==> src/rtl/lfsr_gen.sv <==
// -----------------------------------------------------------------------------
// lfsr_gen
//   Parametrised LFSR. The structure (Fibonacci or Galois) is selected at
//   runtime. It supports a synchronous seed load, which substitutes
//   DEFAULT_SEED for an all-zero seed, and a period monitor that measures the
//   length of each completed cycle back to an anchor state.
//
// Parameters
//   WIDTH        state width, 2..32
//   TAPS         feedback tap mask; TAPS[WIDTH-1] must be 1
//   DEFAULT_SEED non-zero seed used at reset and in place of an all-zero load
//
// Ports
//   clk       in   rising-edge clock
//   rset      in   asynchronous active-low reset
//   load      in   synchronous seed load (priority over en)
//   seed      in   seed value captured when load=1
//   en        in   advance one step
//   mode      in   0 = Fibonacci, 1 = Galois
//   out       out  current LFSR state
//   bit_out   out  serial output, out[WIDTH-1]
//   wrap      out  one-cycle pulse when a step returns the state to the anchor
//   period    out  length of the last completed cycle (0 until the first wrap)
//   seed_fix  out  one-cycle pulse when an all-zero seed was replaced
// -----------------------------------------------------------------------------
module lfsr_gen #(
  parameter int unsigned      WIDTH        = 5,
  parameter logic [WIDTH-1:0] TAPS         = 5'b10100,
  parameter logic [WIDTH-1:0] DEFAULT_SEED = WIDTH'(1)
) (
  input  logic             clk,
  input  logic             rset,
  input  logic             load,
  input  logic [WIDTH-1:0] seed,
  input  logic             en,
  input  logic             mode,
  output logic [WIDTH-1:0] out,
  output logic             bit_out,
  output logic             wrap,
  output logic [WIDTH-1:0] period,
  output logic             seed_fix
);

  // Galois feedback mask: bit 0 always receives the feedback bit, and bit j
  // receives it when tap j-1 is set.
  localparam logic [WIDTH-1:0] GAL_MASK = {TAPS[WIDTH-2:0], 1'b1};
  localparam logic [WIDTH-1:0] ONE      = WIDTH'(1);

  logic [WIDTH-1:0] q;       // LFSR state
  logic [WIDTH-1:0] anchor;  // reference state for the period monitor
  logic [WIDTH-1:0] cnt;     // steps taken since the anchor
  logic             mode_q;  // mode seen on the previous edge

  logic [WIDTH-1:0] nxt_fib;
  logic [WIDTH-1:0] nxt_gal;
  logic [WIDTH-1:0] nxt_state;
  logic [WIDTH-1:0] post_state;
  logic [WIDTH-1:0] load_val;
  logic             mode_chg;

  // NOTE: every always_comb output gets a value on every path, so no latch is
  // inferred.
  always_comb begin
    nxt_fib    = {q[WIDTH-2:0], ^(q & TAPS)};
    nxt_gal    = {q[WIDTH-2:0], 1'b0} ^ (q[WIDTH-1] ? GAL_MASK : '0);
    // The step function follows the live mode input, not mode_q.
    nxt_state  = mode ? nxt_gal : nxt_fib;
    post_state = en ? nxt_state : q;
    load_val   = (seed == '0) ? DEFAULT_SEED : seed;
    mode_chg   = (mode != mode_q);
  end

  // NOTE: all state is updated with non-blocking assignments, so every
  // register samples the pre-edge values of the others.
  always_ff @(posedge clk or negedge rset) begin
    if (!rset) begin
      q        <= DEFAULT_SEED;
      anchor   <= DEFAULT_SEED;
      cnt      <= '0;
      period   <= '0;
      mode_q   <= 1'b0;
      wrap     <= 1'b0;
      seed_fix <= 1'b0;
    end else begin
      wrap     <= 1'b0;
      seed_fix <= 1'b0;
      if (load) begin
        // A load discards any step requested on the same edge.
        q        <= load_val;
        anchor   <= load_val;
        cnt      <= '0;
        seed_fix <= (seed == '0);
        mode_q   <= mode;
      end else if (mode_chg) begin
        // A structure switch starts a new sequence, so re-anchor on the state
        // that q holds after this edge. The period measurement restarts.
        mode_q <= mode;
        anchor <= post_state;
        cnt    <= '0;
        q      <= post_state;
      end else if (en) begin
        q <= nxt_state;
        if (nxt_state == anchor) begin
          wrap   <= 1'b1;
          period <= cnt + ONE;
          cnt    <= '0;
        end else begin
          cnt <= cnt + ONE;
        end
      end
    end
  end

  assign out     = q;
  assign bit_out = q[WIDTH-1];

endmodule

==> config.mk <==
export PLATFORM = ihp-sg13g2
export DESIGN_NAME = lfsr_gen
export DESIGN_NICKNAME = d
export VERILOG_FILES = /design/src/rtl/lfsr_gen.sv
export SDC_FILE = /design/constraint.sdc
export NUM_CORES = 1
export LEC_CHECK = 0
export BUFFER_PORTS_ARGS = -buffer_cell sg13g2_buf_2
export CAP_MARGIN = 15
export CELL_PAD_IN_SITES_DETAIL_PLACEMENT = 1
export CELL_PAD_IN_SITES_GLOBAL_PLACEMENT = 1
export CORE_MARGIN = 22
export CORE_UTILIZATION = 45
export CTS_CLUSTER_SIZE = 4
export DETAILED_ROUTE_END_ITERATION = 16
export PLACE_DENSITY_LB_ADDON = 0.1
export SLEW_MARGIN = 20
export SYNTH_ARGS = -nofsm -noshare
export SYNTH_HDL_FRONTEND = slang
export SYNTH_SLANG_ARGS = --single-unit
==> constraint.sdc <==
create_clock -name clk -period 1.65 [get_ports clk]
set_input_delay 0.0825 -clock clk [delete_from_list [all_inputs] [get_ports clk]]
set_output_delay 0.0825 -clock clk [all_outputs]
set_load 0.05 [all_outputs]
# --- Word level (Yosys, flattened, before mapping) ---
# Index checks and enable logic that the tools add are counted.
# W data, S select, Z words.
totals:
  reg_bits: 23
  out_inout_bits: 13
  word_cells: 36
op_classes:
  add_sub_neg: 1
  n_eq_ne: 2
  n_mux: 18
  bitwise: 3
  reduce_logical: 5
ops:
  columns: ["operator", "n"]
  rows:
  - ["$mux W5", 10]
  - ["$mux W1", 7]
  - ["$add A5 B1 Y5 const B", 1]
  - ["$eq A5 B5 Y1", 1]
  - ["$logic_not A5 Y1", 1]
  - ["$reduce_xor A5 Y1", 1]
  - ["$xor A5 B4 Y5", 1]
  - ["$mux W4", 1]
  - ["$reduce_and A4 Y1", 1]
  - ["$reduce_bool A3 Y1", 1]
  - ["$not A1 Y1", 2]
  - ["$reduce_bool A2 Y1", 1]
  - ["$ne A1 B1 Y1", 1]

# --- Longest topological paths before layout ---
# Gate-level depths: netlist of run 1.
depth:
  word_depth: 8
  depth_mapped: 6
  depth_no_buf: 5

# --- Least setup slack after synthesis of run 1 ---
# OpenSTA, ideal clock, no wires.
synth_timing:
  path_kind: "reg-to-reg"
  from: "register q[2], in the netlist out[2]"
  to: "register period[0]"
  setup_ns: 0.123
  arrival_time_ns: 1.124
  required_time_ns: 1.527
  path_slack_ns: 0.403
  stages_incl_launch_ff: 7
  period_less_slack_ns: 1.247
  cell_sequence: "dfrbpq_1 -> nor2b_1 -> a221oi_1 -> o21ai_1 -> and3_1 -> buf_8 -> mux2_1"
synth_between:
  elab_chain_len: 4
  elab_cells_between_ends: 5
  cone_classes: "eq/ne: 1; mux: 1; bitwise: 1; reduce/logical: 2"
synth_rtl:
  columns: ["item", "line", "source"]
  rows:
  - ["start: declaration", "49", "logic [WIDTH-1:0] q;"]
  - ["start signal: assignment", "89", "q <= load_val;"]
  - ["start signal: assignment", "100", "q <= post_state;"]
  - ["start signal: assignment", "102", "q <= nxt_state;"]
  - ["$reduce_xor A5 Y1 or $xor A5 B4 Y5 (tied branches)", "64, 65", null]
  - ["$mux W5 *", "67", "nxt_state = mode ? nxt_gal : nxt_fib;"]
  - ["$eq A5 B5 Y1 *", "103", "if (nxt_state == anchor) begin"]
  - ["$reduce_and A4 Y1 (no source line) *", null, null]
  - ["end signal: assignment", "105", "period <= cnt + ONE;"]
  - ["end: declaration", "40", "output logic [WIDTH-1:0] period,"]
# Every way passes the cells marked *; elsewhere a longest branch is shown, timed or not.
# A chain may end at the register's enable or synchronous reset.

# --- Final worst setup path of run 1 ---
layout_timing:
  from: "input port mode"
  to: "register period[3]"
layout_between:
  elab_chain_len: 3
  elab_cells_between_ends: 5
  cone_classes: "eq/ne: 2; mux: 1; bitwise: 1; reduce/logical: 1"
layout_rtl:
  columns: ["item", "line", "source"]
  rows:
  - ["start: declaration", "36", "input logic mode,"]
  - ["$mux W5 or $ne A1 B1 Y1 (tied branches)", "67, 70", null]
  - ["$eq A5 B5 Y1 or $not A1 Y1 (tied branches)", null, null]
  - ["$reduce_and A4 Y1 (no source line) *", null, null]
# Marked as above.

==> flow_metrics.tcl, run 1 <==
set metrics [dict create \
    cp-end-kind "flop" \
    ys.warnings.count 1 \
    fin_tns_setup_ps 0 \
    ant_diodes 0 \
    drc_errors 0 \
    post_synth_mux_area_share_pct 10.8 \
    unrepaired_setup_endpoints_after_global_routing "false" \
    critical-path-slowest-cell "sg13g2_dlygate4sd3_1" \
    post-place-ws_ps 422 \
    finalMaxSlewViolations 0 \
    grt_pass1_wl_mm 6.31 \
    synth_top_area_cell "sg13g2_dfrbpq_1" \
    seq_area_frac_synth_pct 53.5 \
    tapcell.inserted 0 \
    routed_wl_mm 4.04 \
    clk_root_buffer_cell "sg13g2_buf_2" \
    timing.setup.critical_path_class "input port to flop" \
    multiInputGateArea_sq_um 885 \
    fin_crit_ps 1300 \
    die_height_um 112 \
    worst-r2r-cell-count 6 \
    maxCapViolCount 0 \
    synth_top_flop_cell "sg13g2_dfrbpq_1" \
    cp_slowest_stage_delay_ps 370 \
    yosysTopAreaCellShare_pct 53.5 \
    grt_max_degree 9 \
    drt_first_pass_iters 4 \
    cts-resized-gates 0 \
    min_path_type "input port to asynchronous set/reset pin" \
    number_of_buffers_created_by_cts 5 \
    worstReg2RegEnd "period[3]$_DFFE_PN0P_" \
    finalWeightedCongestion 0.506 \
    cts_num_sinks 23 \
    cts_setup_buffers 0 \
    synth.ff_latch_count 23 \
    critPathArrivalTime_ps 1380 \
    setup_slack_of_the_most_critical_reg_to_reg_path_ps 420 \
    chipWidth_um 112 \
    io_port_bufs 22 \
    finalWorstSetupSlack_ps 353 \
    share_of_the_synthesized_area_in_compound_gates_ao_oa_aoi_oai_pct 8.45 \
    most_used_standard_cell_by_instance_count_after_synthesis "sg13g2_dfrbpq_1" \
    dpl.hpwl_mm 3.25 \
    post_synth_num_cell_types 26 \
    finClkSkew_ps 4.05 \
    synth.cell_area_sq_um 2100 \
    power.static_leakage_uw 0.123 \
    critPathMaxFanout 6 \
    die_area_sq_um 12600 \
    layout_area_growth_over_synthesis_pct 12.2 \
    cp_cell_sequence "dlygate4sd3_1, buf_2, nor2b_1, a221oi_1, o21ai_1, and3_1, mux2_1" \
    post_synth_main_area_contributors "sg13g2_dfrbpq_1, sg13g2_mux2_1, sg13g2_nand2_1, sg13g2_xnor2_1, sg13g2_mux2_2" \
    hold_violations 0 \
    clock_insertion_delay_at_the_later_pin_of_the_skew_report_ps 200 \
    netlist_instances 112 \
    ir_drop_mv 2.51 \
    startpoint "mode" \
    drv_fanout 0 \
    max_freq_mhz 771 \
    htree_num_levels 2 \
    setup_viol 0 \
    global_route.usage.total_pct 4.77 \
    total_power_uw 1200 \
    p_per_area_nw_per_um2 507 \
    layout.filler_cells 300 \
    r2r-start "out[4]$_DFF_PN0_" \
    slew-limit-headroom_pct 90.0 \
    worst_slew_pin_slew_ps 251 \
    setup_crit_start_kind "input port" \
    nNetsFinal 154 \
    number_of_global_route_vias_before_repair 941 \
    hold_slack_ps 67.8 \
    starting_drt_drc_count 38 \
    post_syn_area_per_cell_sq_um 18.8 \
    vias_per_cell 6.01 \
    synth_comb_area_leader "simple AND/OR/NAND/NOR gates" \
    design.portCount 23 \
    worst_ep_required_time_ps 1730 \
    register_area_sq_um 1130 \
    grt_antenna_before_repair 0 \
    route.antenna.remaining_nets 0 \
    cts_hold_buf 0 \
    synth-simple-area-share_pct 15.9 \
    std_cell_rows 17 \
    layout-drive-gt1-share_pct 23.8 \
    synth_nets 122 \
    synth_top_cells_by_count "sg13g2_dfrbpq_1, sg13g2_nand2_1, sg13g2_o21ai_1" \
    core_area_sq_um 4380 \
    clk_pin_slew_ps 60 \
    clockBufferDepth 2 \
    outcome "finished, final reports clean" \
    globalRouteOverflowTotal 0 \
    crit_path_to "period[3]$_DFFE_PN0P_" \
    synthXorXnorAreaFrac_pct 6.90 \
    route.vias.total 859 \
    tritoncts_clock_tree "built" \
    initial_core_util_pct 48.1 \
    finalCritPeriodShare_pct 78.6 \
    avgRoutedWirePerCell_um 28.2 \
]
logic make-up after synthesis:
kind of cell	after synthesis
and+or+nand+nor	38
DFF	23
AOI/OAI and AO/OA	18
muxes	12
buffers and inverters	11
xor gates and xnor gates	10
layer usage:
layer   routed length (um)  track usage [%]  vias up
Metal1                   -                -      458
Metal2                2380             13.4      390
Metal3                1600             6.63       11
Metal4                  59                0        0
Metal5                   0                0        -
registers in the layout (all words and copies together) (netlist names):
| register | flops |
|---|---|
| anchor | 5 |
| cnt | 5 |
| mode_q | 1 |
| out | 5 |
| period | 5 |
| seed_fix | 1 |
| wrap | 1 |
worst min-delay path by stage:
stage	endpoint	slack [ps]	depth (start not counted)
2_1_floorplan	anchor[0]$_DFFE_PN1P_	180	0
3_3_place_gp	mode_q$_DFFE_PN0P_	210	1
3_5_place_dp	mode_q$_DFFE_PN0P_	220	1
4_1_cts	mode_q$_DFFE_PN0P_	6	1
5_1_grt	anchor[3]$_DFFE_PN0P_	40	1
6_report	anchor[3]$_DFFE_PN0P_	70	1
power breakdown:
part	internal [uW]	switching, uW	total [uW]
sequential	802	27.5	830
clock	62.4	110	173
combinational	82.1	114	196
total	947	252	1200
layout make-up:
class                   instances  share of cell area (%)
clock inverters                 1                   0.230
inverters                       6                    1.38
flip-flops and latches         23                    47.7
clock buffers                   5                    1.92
multi-input cells              78                    37.5
repair buffers                 30                    11.3
layout by cell type, fill, tap and decap left out:
master	netlist	final
sg13g2_inv_1	6	7
sg13g2_xnor2_1	7	7
sg13g2_nand2_1	14	14
sg13g2_xor2_1	3	3
sg13g2_mux2_1	7	7
sg13g2_and2_1	3	3
sg13g2_a21o_1	1	1
sg13g2_a21oi_1	4	4
sg13g2_nand2b_1	2	2
sg13g2_buf_1	3	7
sg13g2_and2_2	1	1
sg13g2_nand3_1	3	3
sg13g2_buf_2	0	27
sg13g2_mux2_2	5	5
sg13g2_dlygate4sd3_1	0	1
sg13g2_and3_1	1	1
sg13g2_nand4_1	1	1
sg13g2_nand3b_1	3	3
sg13g2_nor4_1	1	1
sg13g2_nor2_1	3	3
sg13g2_a221oi_1	2	2
sg13g2_nor2_2	1	1
sg13g2_nor3_1	1	1
sg13g2_nor2b_1	4	4
sg13g2_o21ai_1	11	11
sg13g2_dfrbpq_1	23	23
critical path: cells and delay by family:
family	cells	cell delay, ps
muxes	1	200
AOI/OAI and AO/OA	2	250
and+or+nand+nor	2	370
buffers and inverters	2	480
metrics by stage:
stage	instance area (sq um)	std cells	utilization, %
global route	2360	143	53.9
detailed placement	2300	136	52.4
global placement	2300	136	52.4
finish	2360	143	53.9
floorplan	2100	112	-
CTS	2350	142	53.6
No activity file was read; power rests on OpenSTA's default activity.
==> run 2, diff against run 1 <==
CORE_UTILIZATION = 44   (was 45)
clock period = 1.35 ns   (was 1.65 ns; I/O delays follow)
==> run 2 against run 1 <==
Effect of this change:
- non-clock buffer count stayed put
- largest power group unchanged
- die area is 1.4% higher
- clock skew decreased by 1.6 ps
- wire length is 0.82% higher
- count of clock-buffer cells in the layout did not move
- worst setup slack worse by 260 ps
- via count decreased by 1.3%
- highest routed layer unchanged
- clock power up 26%
- sequential share of layout area did not move
==> flow_metrics.tcl, run 2 (synthesis results as in run 1) <==
set metrics [dict create \
    outcome "finished, final reports clean" \
    post_route_design_area_sq_um 2360 \
    route.vias.total 848 \
    grt_pass1_wl_mm 6.57 \
    critPathArrivalTime_ps 1340 \
    fin_crit_ps 1250 \
    drc_errors 0 \
    globalRouteOverflowTotal 0 \
    post-place-cells 136 \
    timing.setup.critical_path_class "input port to flop" \
    tapcell.inserted 0 \
    multiInputGateArea_sq_um 885 \
    drt_first_pass_iters 4 \
    finalWeightedCongestion 0.515 \
    vias_per_cell 5.93 \
    dpl.hpwl_mm 3.36 \
    design.portCount 23 \
    die_height_um 113 \
    std_cell_rows 18 \
    max_freq_mhz 797 \
    drv_fanout 0 \
    nNetsFinal 154 \
    layout-drive-gt1-share_pct 23.8 \
    cp-end-kind "flop" \
    min_path_type "input port to flop" \
    setup_slack_of_the_most_critical_reg_to_reg_path_ps 160 \
    hold_violations 0 \
    maxCapViolCount 0 \
    number_of_buffers_created_by_cts 5 \
    route.antenna.remaining_nets 0 \
    unrepaired_setup_endpoints_after_global_routing "false" \
    cts_setup_buffers 0 \
    routed_wl_mm 4.07 \
    number_of_global_route_vias_before_repair 939 \
    chipWidth_um 113 \
    global_route.usage.total_pct 4.95 \
    cp_cell_sequence "dlygate4sd3_1, buf_2, nor2b_1, a221oi_1, o21ai_1, and3_1, mux2_1" \
    setup_viol 0 \
    htree_num_levels 2 \
    power.static_leakage_uw 0.141 \
    finalCritPeriodShare_pct 92.9 \
    register_area_sq_um 1130 \
    grt_antenna_before_repair 0 \
    avgRoutedWirePerCell_um 28.5 \
    initial_core_util_pct 45.1 \
    layout_area_growth_over_synthesis_pct 12.2 \
    final-instance-count-excl-fill 143 \
    slew-limit-headroom_pct 89.6 \
    p_per_area_nw_per_um2 624 \
    grt_max_degree 9 \
    fin_tns_setup_ps 0 \
    placed_cell_area_sq_um 2300 \
    setup_crit_start_kind "input port" \
    critPathMaxFanout 6 \
    cp_slowest_stage_delay_ps 370 \
    core_area_sq_um 4670 \
    layout.filler_cells 322 \
    clk_root_buffer_cell "sg13g2_buf_2" \
    clockBufferDepth 2 \
    ant_diodes 0 \
    ir_drop_mv 3.00 \
    worst_ep_required_time_ps 1440 \
    clock_insertion_delay_at_the_later_pin_of_the_skew_report_ps 200 \
    hold_slack_ps 55.4 \
    finalMaxSlewViolations 0 \
    io_port_bufs 22 \
    starting_drt_drc_count 45 \
    critical-path-slowest-cell "sg13g2_dlygate4sd3_1" \
    worst_slew_pin_slew_ps 261 \
    top_library_cells_by_usage_in_the_layout_fill_and_taps_aside "sg13g2_buf_2, sg13g2_dfrbpq_1, sg13g2_nand2_1, sg13g2_o21ai_1" \
    finClkSkew_ps 2.46 \
    die_area_sq_um 12800 \
    layout_commonest_cell "sg13g2_buf_2" \
    cts-resized-gates 0 \
    cts_num_sinks 23 \
    tritoncts_clock_tree "built" \
    clk_pin_slew_ps 60 \
]
run 2: cell counts in the layout (fill, tap and decap cells not counted):
No cell type changed its count.
run 2: layout make-up:
cell class                      count  share of cell area, %
Sequential cell                    23                   47.7
Multi-Input combinational cell     78                   37.5
Clock inverter                      1                  0.230
Timing Repair Buffer               30                   11.3
Inverter                            6                   1.38
Clock buffer                        5                   1.92
run 2: worst max-delay path, delay by kind of cell:
family / cells / cell delay (ps)
buffers and inverters: 2 / 470
AND/OR/NAND/NOR: 2 / 360
AO/OA/AOI/OAI: 2 / 240
multiplexers: 1 / 200
run 2: metal layers:
layer / track usage, % / routed length (um) / part of all wire [%] / vias up
Metal2: 14.1 / 2360 / 58 / 386
Metal5: 0 / 0 / 0 / -
Metal1: - / - / - / 458
Metal4: 0 / 32 / 0.79 / 0
Metal3: 6.70 / 1680 / 41 / 4
run 2: final timing paths:
| path | startpoint | end | depth (start not counted) |
|---|---|---|---|
| setup reg to reg | out[2]$_DFF_PN0_ | period[2]$_DFFE_PN0P_ | 5 |
| max in group asynchronous | rset | anchor[3]$_DFFE_PN0P_ | 2 |
| hold reg to reg | period[4]$_DFFE_PN0P_ | period[4]$_DFFE_PN0P_ | 1 |
| min in group asynchronous | rset | cnt[4]$_DFFE_PN0P_ | 1 |
| setup / recovery | mode | period[2]$_DFFE_PN0P_ | 7 |
| hold / removal | seed[0] | seed_fix$_DFF_PN0_ | 3 |
run 2: report_power, final:
group | total (uW) | switching [uW] | internal, uW
combinational | 243 | 142 | 100
clock | 218 | 141 | 76.4
sequential | 1010 | 33.7 | 980
total | 1470 | 317 | 1160
run 2: what timing repair did:
item | 4_1_cts | 5_1_grt
endpoints found under the hold margin | 1 | 0
hold buffers | 1 | 0
setup endpoints to repair | 0 | 0
run 2: through the flow:
stage | total power [uW] | utilization (%) | worst slack (ps)
2_1_floorplan | 1190 | - | 103
3_3_place_gp | 1270 | 49.1 | 223
3_5_place_dp | 1280 | 49.1 | 149
4_1_cts | 1490 | 50.6 | 112
5_1_grt | 1530 | 50.6 | 24.6
6_report | 1470 | 50.6 | 95.4
==> run 3, diff against run 2 <==
ABC_AREA = 1   (was default)
CORE_UTILIZATION = 43   (was 44)
==> run 3 against run 2 <==
Effect of this change:
- hold slack gained 24 ps
- maximum frequency grew 8.0%
- worst setup slack gained 93 ps
- first-iteration DRC count shrank 2.2%
- die area grew 1.9%
- power grew 4.1%
- clock power grew 33%
- highest routed layer is now Metal3
- combinational power shrank 2%
- synthesized cell count grew 21%
==> flow_metrics.tcl, run 3 <==
set metrics [dict create \
    outcome "finished, final reports clean" \
    r2r-start "out[4]$_DFF_PN0_" \
    maxCapViolCount 0 \
    layout_area_growth_over_synthesis_pct 14.1 \
    dpl.hpwl_mm 3.30 \
    layout-drive-gt1-share_pct 22.4 \
    synth.ff_latch_count 23 \
    worstReg2RegEnd "period[4]$_DFFE_PN0P_" \
    worst_slew_pin_slew_ps 230 \
    ir_drop_mv 13.1 \
    post_synth_num_cell_types 21 \
    routed_wl_mm 4.14 \
    p_comb_share_pct 15.4 \
    io_port_bufs 22 \
    cp-end-kind "flop" \
    fin_crit_ps 1160 \
    setup_crit_start_kind "input port" \
    setup_viol 0 \
    global_routing_usage_on_metal4_pct 0 \
    top_library_cells_by_usage_in_the_layout_fill_and_taps_aside "sg13g2_nand2_1, sg13g2_dfrbpq_1, sg13g2_buf_2, sg13g2_nand3_1, sg13g2_inv_1" \
    final-instance-count-excl-fill 165 \
    die_height_um 114 \
    timing.setup.critical_path_class "input port to flop" \
    synth_top_cells_by_count "sg13g2_nand2_1, sg13g2_dfrbpq_1, sg13g2_nand3_1" \
    globalRouteOverflowTotal 0 \
    cts-resized-gates 0 \
    layout_commonest_cell "sg13g2_nand2_1" \
    number_of_global_route_vias_before_repair 1046 \
    global_route.usage.total_pct 4.86 \
    power.static_leakage_uw 0.143 \
    top_usage_layer "Metal2" \
    finClkSkew_ps 5.65 \
    gr-usage-metal2_pct 12.4 \
    seq_area_frac_synth_pct 53.1 \
    worst-r2r-cell-count 8 \
    max_freq_mhz 861 \
    grt_util_metal3_pct 7.64 \
    std_cell_rows 18 \
    route.vias.total 965 \
    fin_tns_setup_ps 0 \
    sequentialPowerShare_pct 65.6 \
    ys.warnings.count 1 \
    finalWeightedCongestion 0.479 \
    starting_drt_drc_count 44 \
    p_per_area_nw_per_um2 634 \
    cts_num_sinks 23 \
    clockBufferDepth 2 \
    drv_fanout 0 \
    initial_core_util_pct 44.5 \
    grt_antenna_before_repair 0 \
    tritoncts_clock_tree "built" \
    net-switching-power_uw 332 \
    ant_diodes 0 \
    finalMaxSlewViolations 0 \
    cts_hold_buf 1 \
    grt_pass1_wl_mm 6.66 \
    core_area_sq_um 4770 \
    min_path_type "input port to asynchronous set/reset pin" \
    post-place-cells 158 \
    switching_share_pct 21.7 \
    p_clk_share_pct 18.9 \
    setup_slack_of_the_most_critical_reg_to_reg_path_ps 210 \
    post_syn_area_per_cell_sq_um 15.7 \
    die_area_sq_um 13000 \
    clk_root_buffer_cell "sg13g2_buf_4" \
    avgRoutedWirePerCell_um 25.1 \
    synth_top_flop_cell "sg13g2_dfrbpq_1" \
    yosysTopAreaCellShare_pct 53.1 \
    post_synth_main_area_contributors "sg13g2_dfrbpq_1, sg13g2_nand2_1, sg13g2_nand3_1, sg13g2_inv_1, sg13g2_a21oi_1" \
    critPathArrivalTime_ps 1230 \
    number_of_buffers_created_by_cts 5 \
    htree_num_levels 2 \
    worst_ep_required_time_ps 1420 \
    hold_violations 0 \
    chipWidth_um 114 \
    drc_errors 0 \
    finalCritPeriodShare_pct 86.0 \
    design.portCount 23 \
    nNetsFinal 176 \
    tapcell.inserted 0 \
    p_int_uw 1200 \
    route.antenna.remaining_nets 0 \
    synth_top_area_cell "sg13g2_dfrbpq_1" \
    synth.cell_area_sq_um 2120 \
    startpoint "mode" \
    most_used_standard_cell_by_instance_count_after_synthesis "sg13g2_nand2_1" \
    slew-limit-headroom_pct 90.8 \
    unrepaired_setup_endpoints_after_global_routing "false" \
    vias_per_cell 5.85 \
    synth_nets 145 \
    drt_first_pass_iters 4 \
    netlist_instances 135 \
    grt_max_degree 9 \
    cts_setup_buffers 0 \
    clk_pin_slew_ps 50 \
    crit_path_to "period[4]$_DFFE_PN0P_" \
    clock_insertion_delay_at_the_later_pin_of_the_skew_report_ps 190 \
    critPathMaxFanout 6 \
]
## run 3: changes by cell type after synthesis, moves of 4 or more
cell	previous run	this run
sg13g2_a22oi_1	0	5
sg13g2_inv_1	6	13
sg13g2_mux2_1	7	3
sg13g2_mux2_2	5	0
sg13g2_nand2_1	14	35
sg13g2_nand3_1	3	20
sg13g2_o21ai_1	11	3
sg13g2_xnor2_1	7	3
## run 3: cells by family (layout without fill, tap and decap cells)
group,count (synthesis),after routing,share of synthesized area (%)
multiplexers,3,3,2.57
buffers and inverters,20,50,6.16
AO/OA/AOI/OAI,15,15,6.84
flip-flops,23,23,53.1
AND/OR/NAND/NOR,67,67,26.5
XOR/XNOR,7,7,4.79
## run 3: worst min path at each step
stage,slack [ps],depth (start not counted),to
detailed placement,200,1,mode_q$_DFFE_PN0P_
floorplan,150,1,mode_q$_DFFE_PN0P_
CTS,80,1,cnt[1]$_DFFE_PN0P_
finish,80,1,cnt[0]$_DFFE_PN0P_
global placement,200,1,mode_q$_DFFE_PN0P_
global route,80,1,cnt[0]$_DFFE_PN0P_
## run 3: layer usage
layer	vias up	routed length (um)
Metal5	-	0
Metal3	0	1820
Metal1	516	-
Metal4	0	0
Metal2	449	2320
## run 3: layout make-up
type	count	area (sq um)
fillers	337	2350
flip-flops and latches	23	1130
multi-input cells	92	864
repair buffers	29	267
inverters	15	85.3
clock buffers	5	72.6
clock inverters	1	5.44
## run 3: stage by stage
stage               utilization [%]  setup WS (ps)  power [uW]  cell area (sq um)  hold WS (ps)
CTS                            50.8            187        1550               2420          76.7
finish                         50.8            189        1530               2420          79.7
global route                   50.8           79.6        1590               2420          77.8
global placement               48.8            283        1250               2330           197
floorplan                         -            218        1180               2120           150
detailed placement             48.8            234        1260               2330           203
## run 3: power groups by stage
stage               clock network, uW  logic (uW)  registers, uW
global placement                    0         234           1020
finish                            291         237           1010
detailed placement                  0         237           1020
global route                      318         260           1010
floorplan                           0         120           1060
CTS                               297         241           1010
## run 3: critical path: stages
cell and delay (ps):
sg13g2_dlygate4sd3_1 360, sg13g2_buf_2 110, sg13g2_inv_2 60, sg13g2_nand3_1 120, sg13g2_nand3_1 90, sg13g2_nand2_2 60
sg13g2_nor2b_2 60, sg13g2_nand3_1 190, sg13g2_nand2_1 70, sg13g2_nand2_1 50
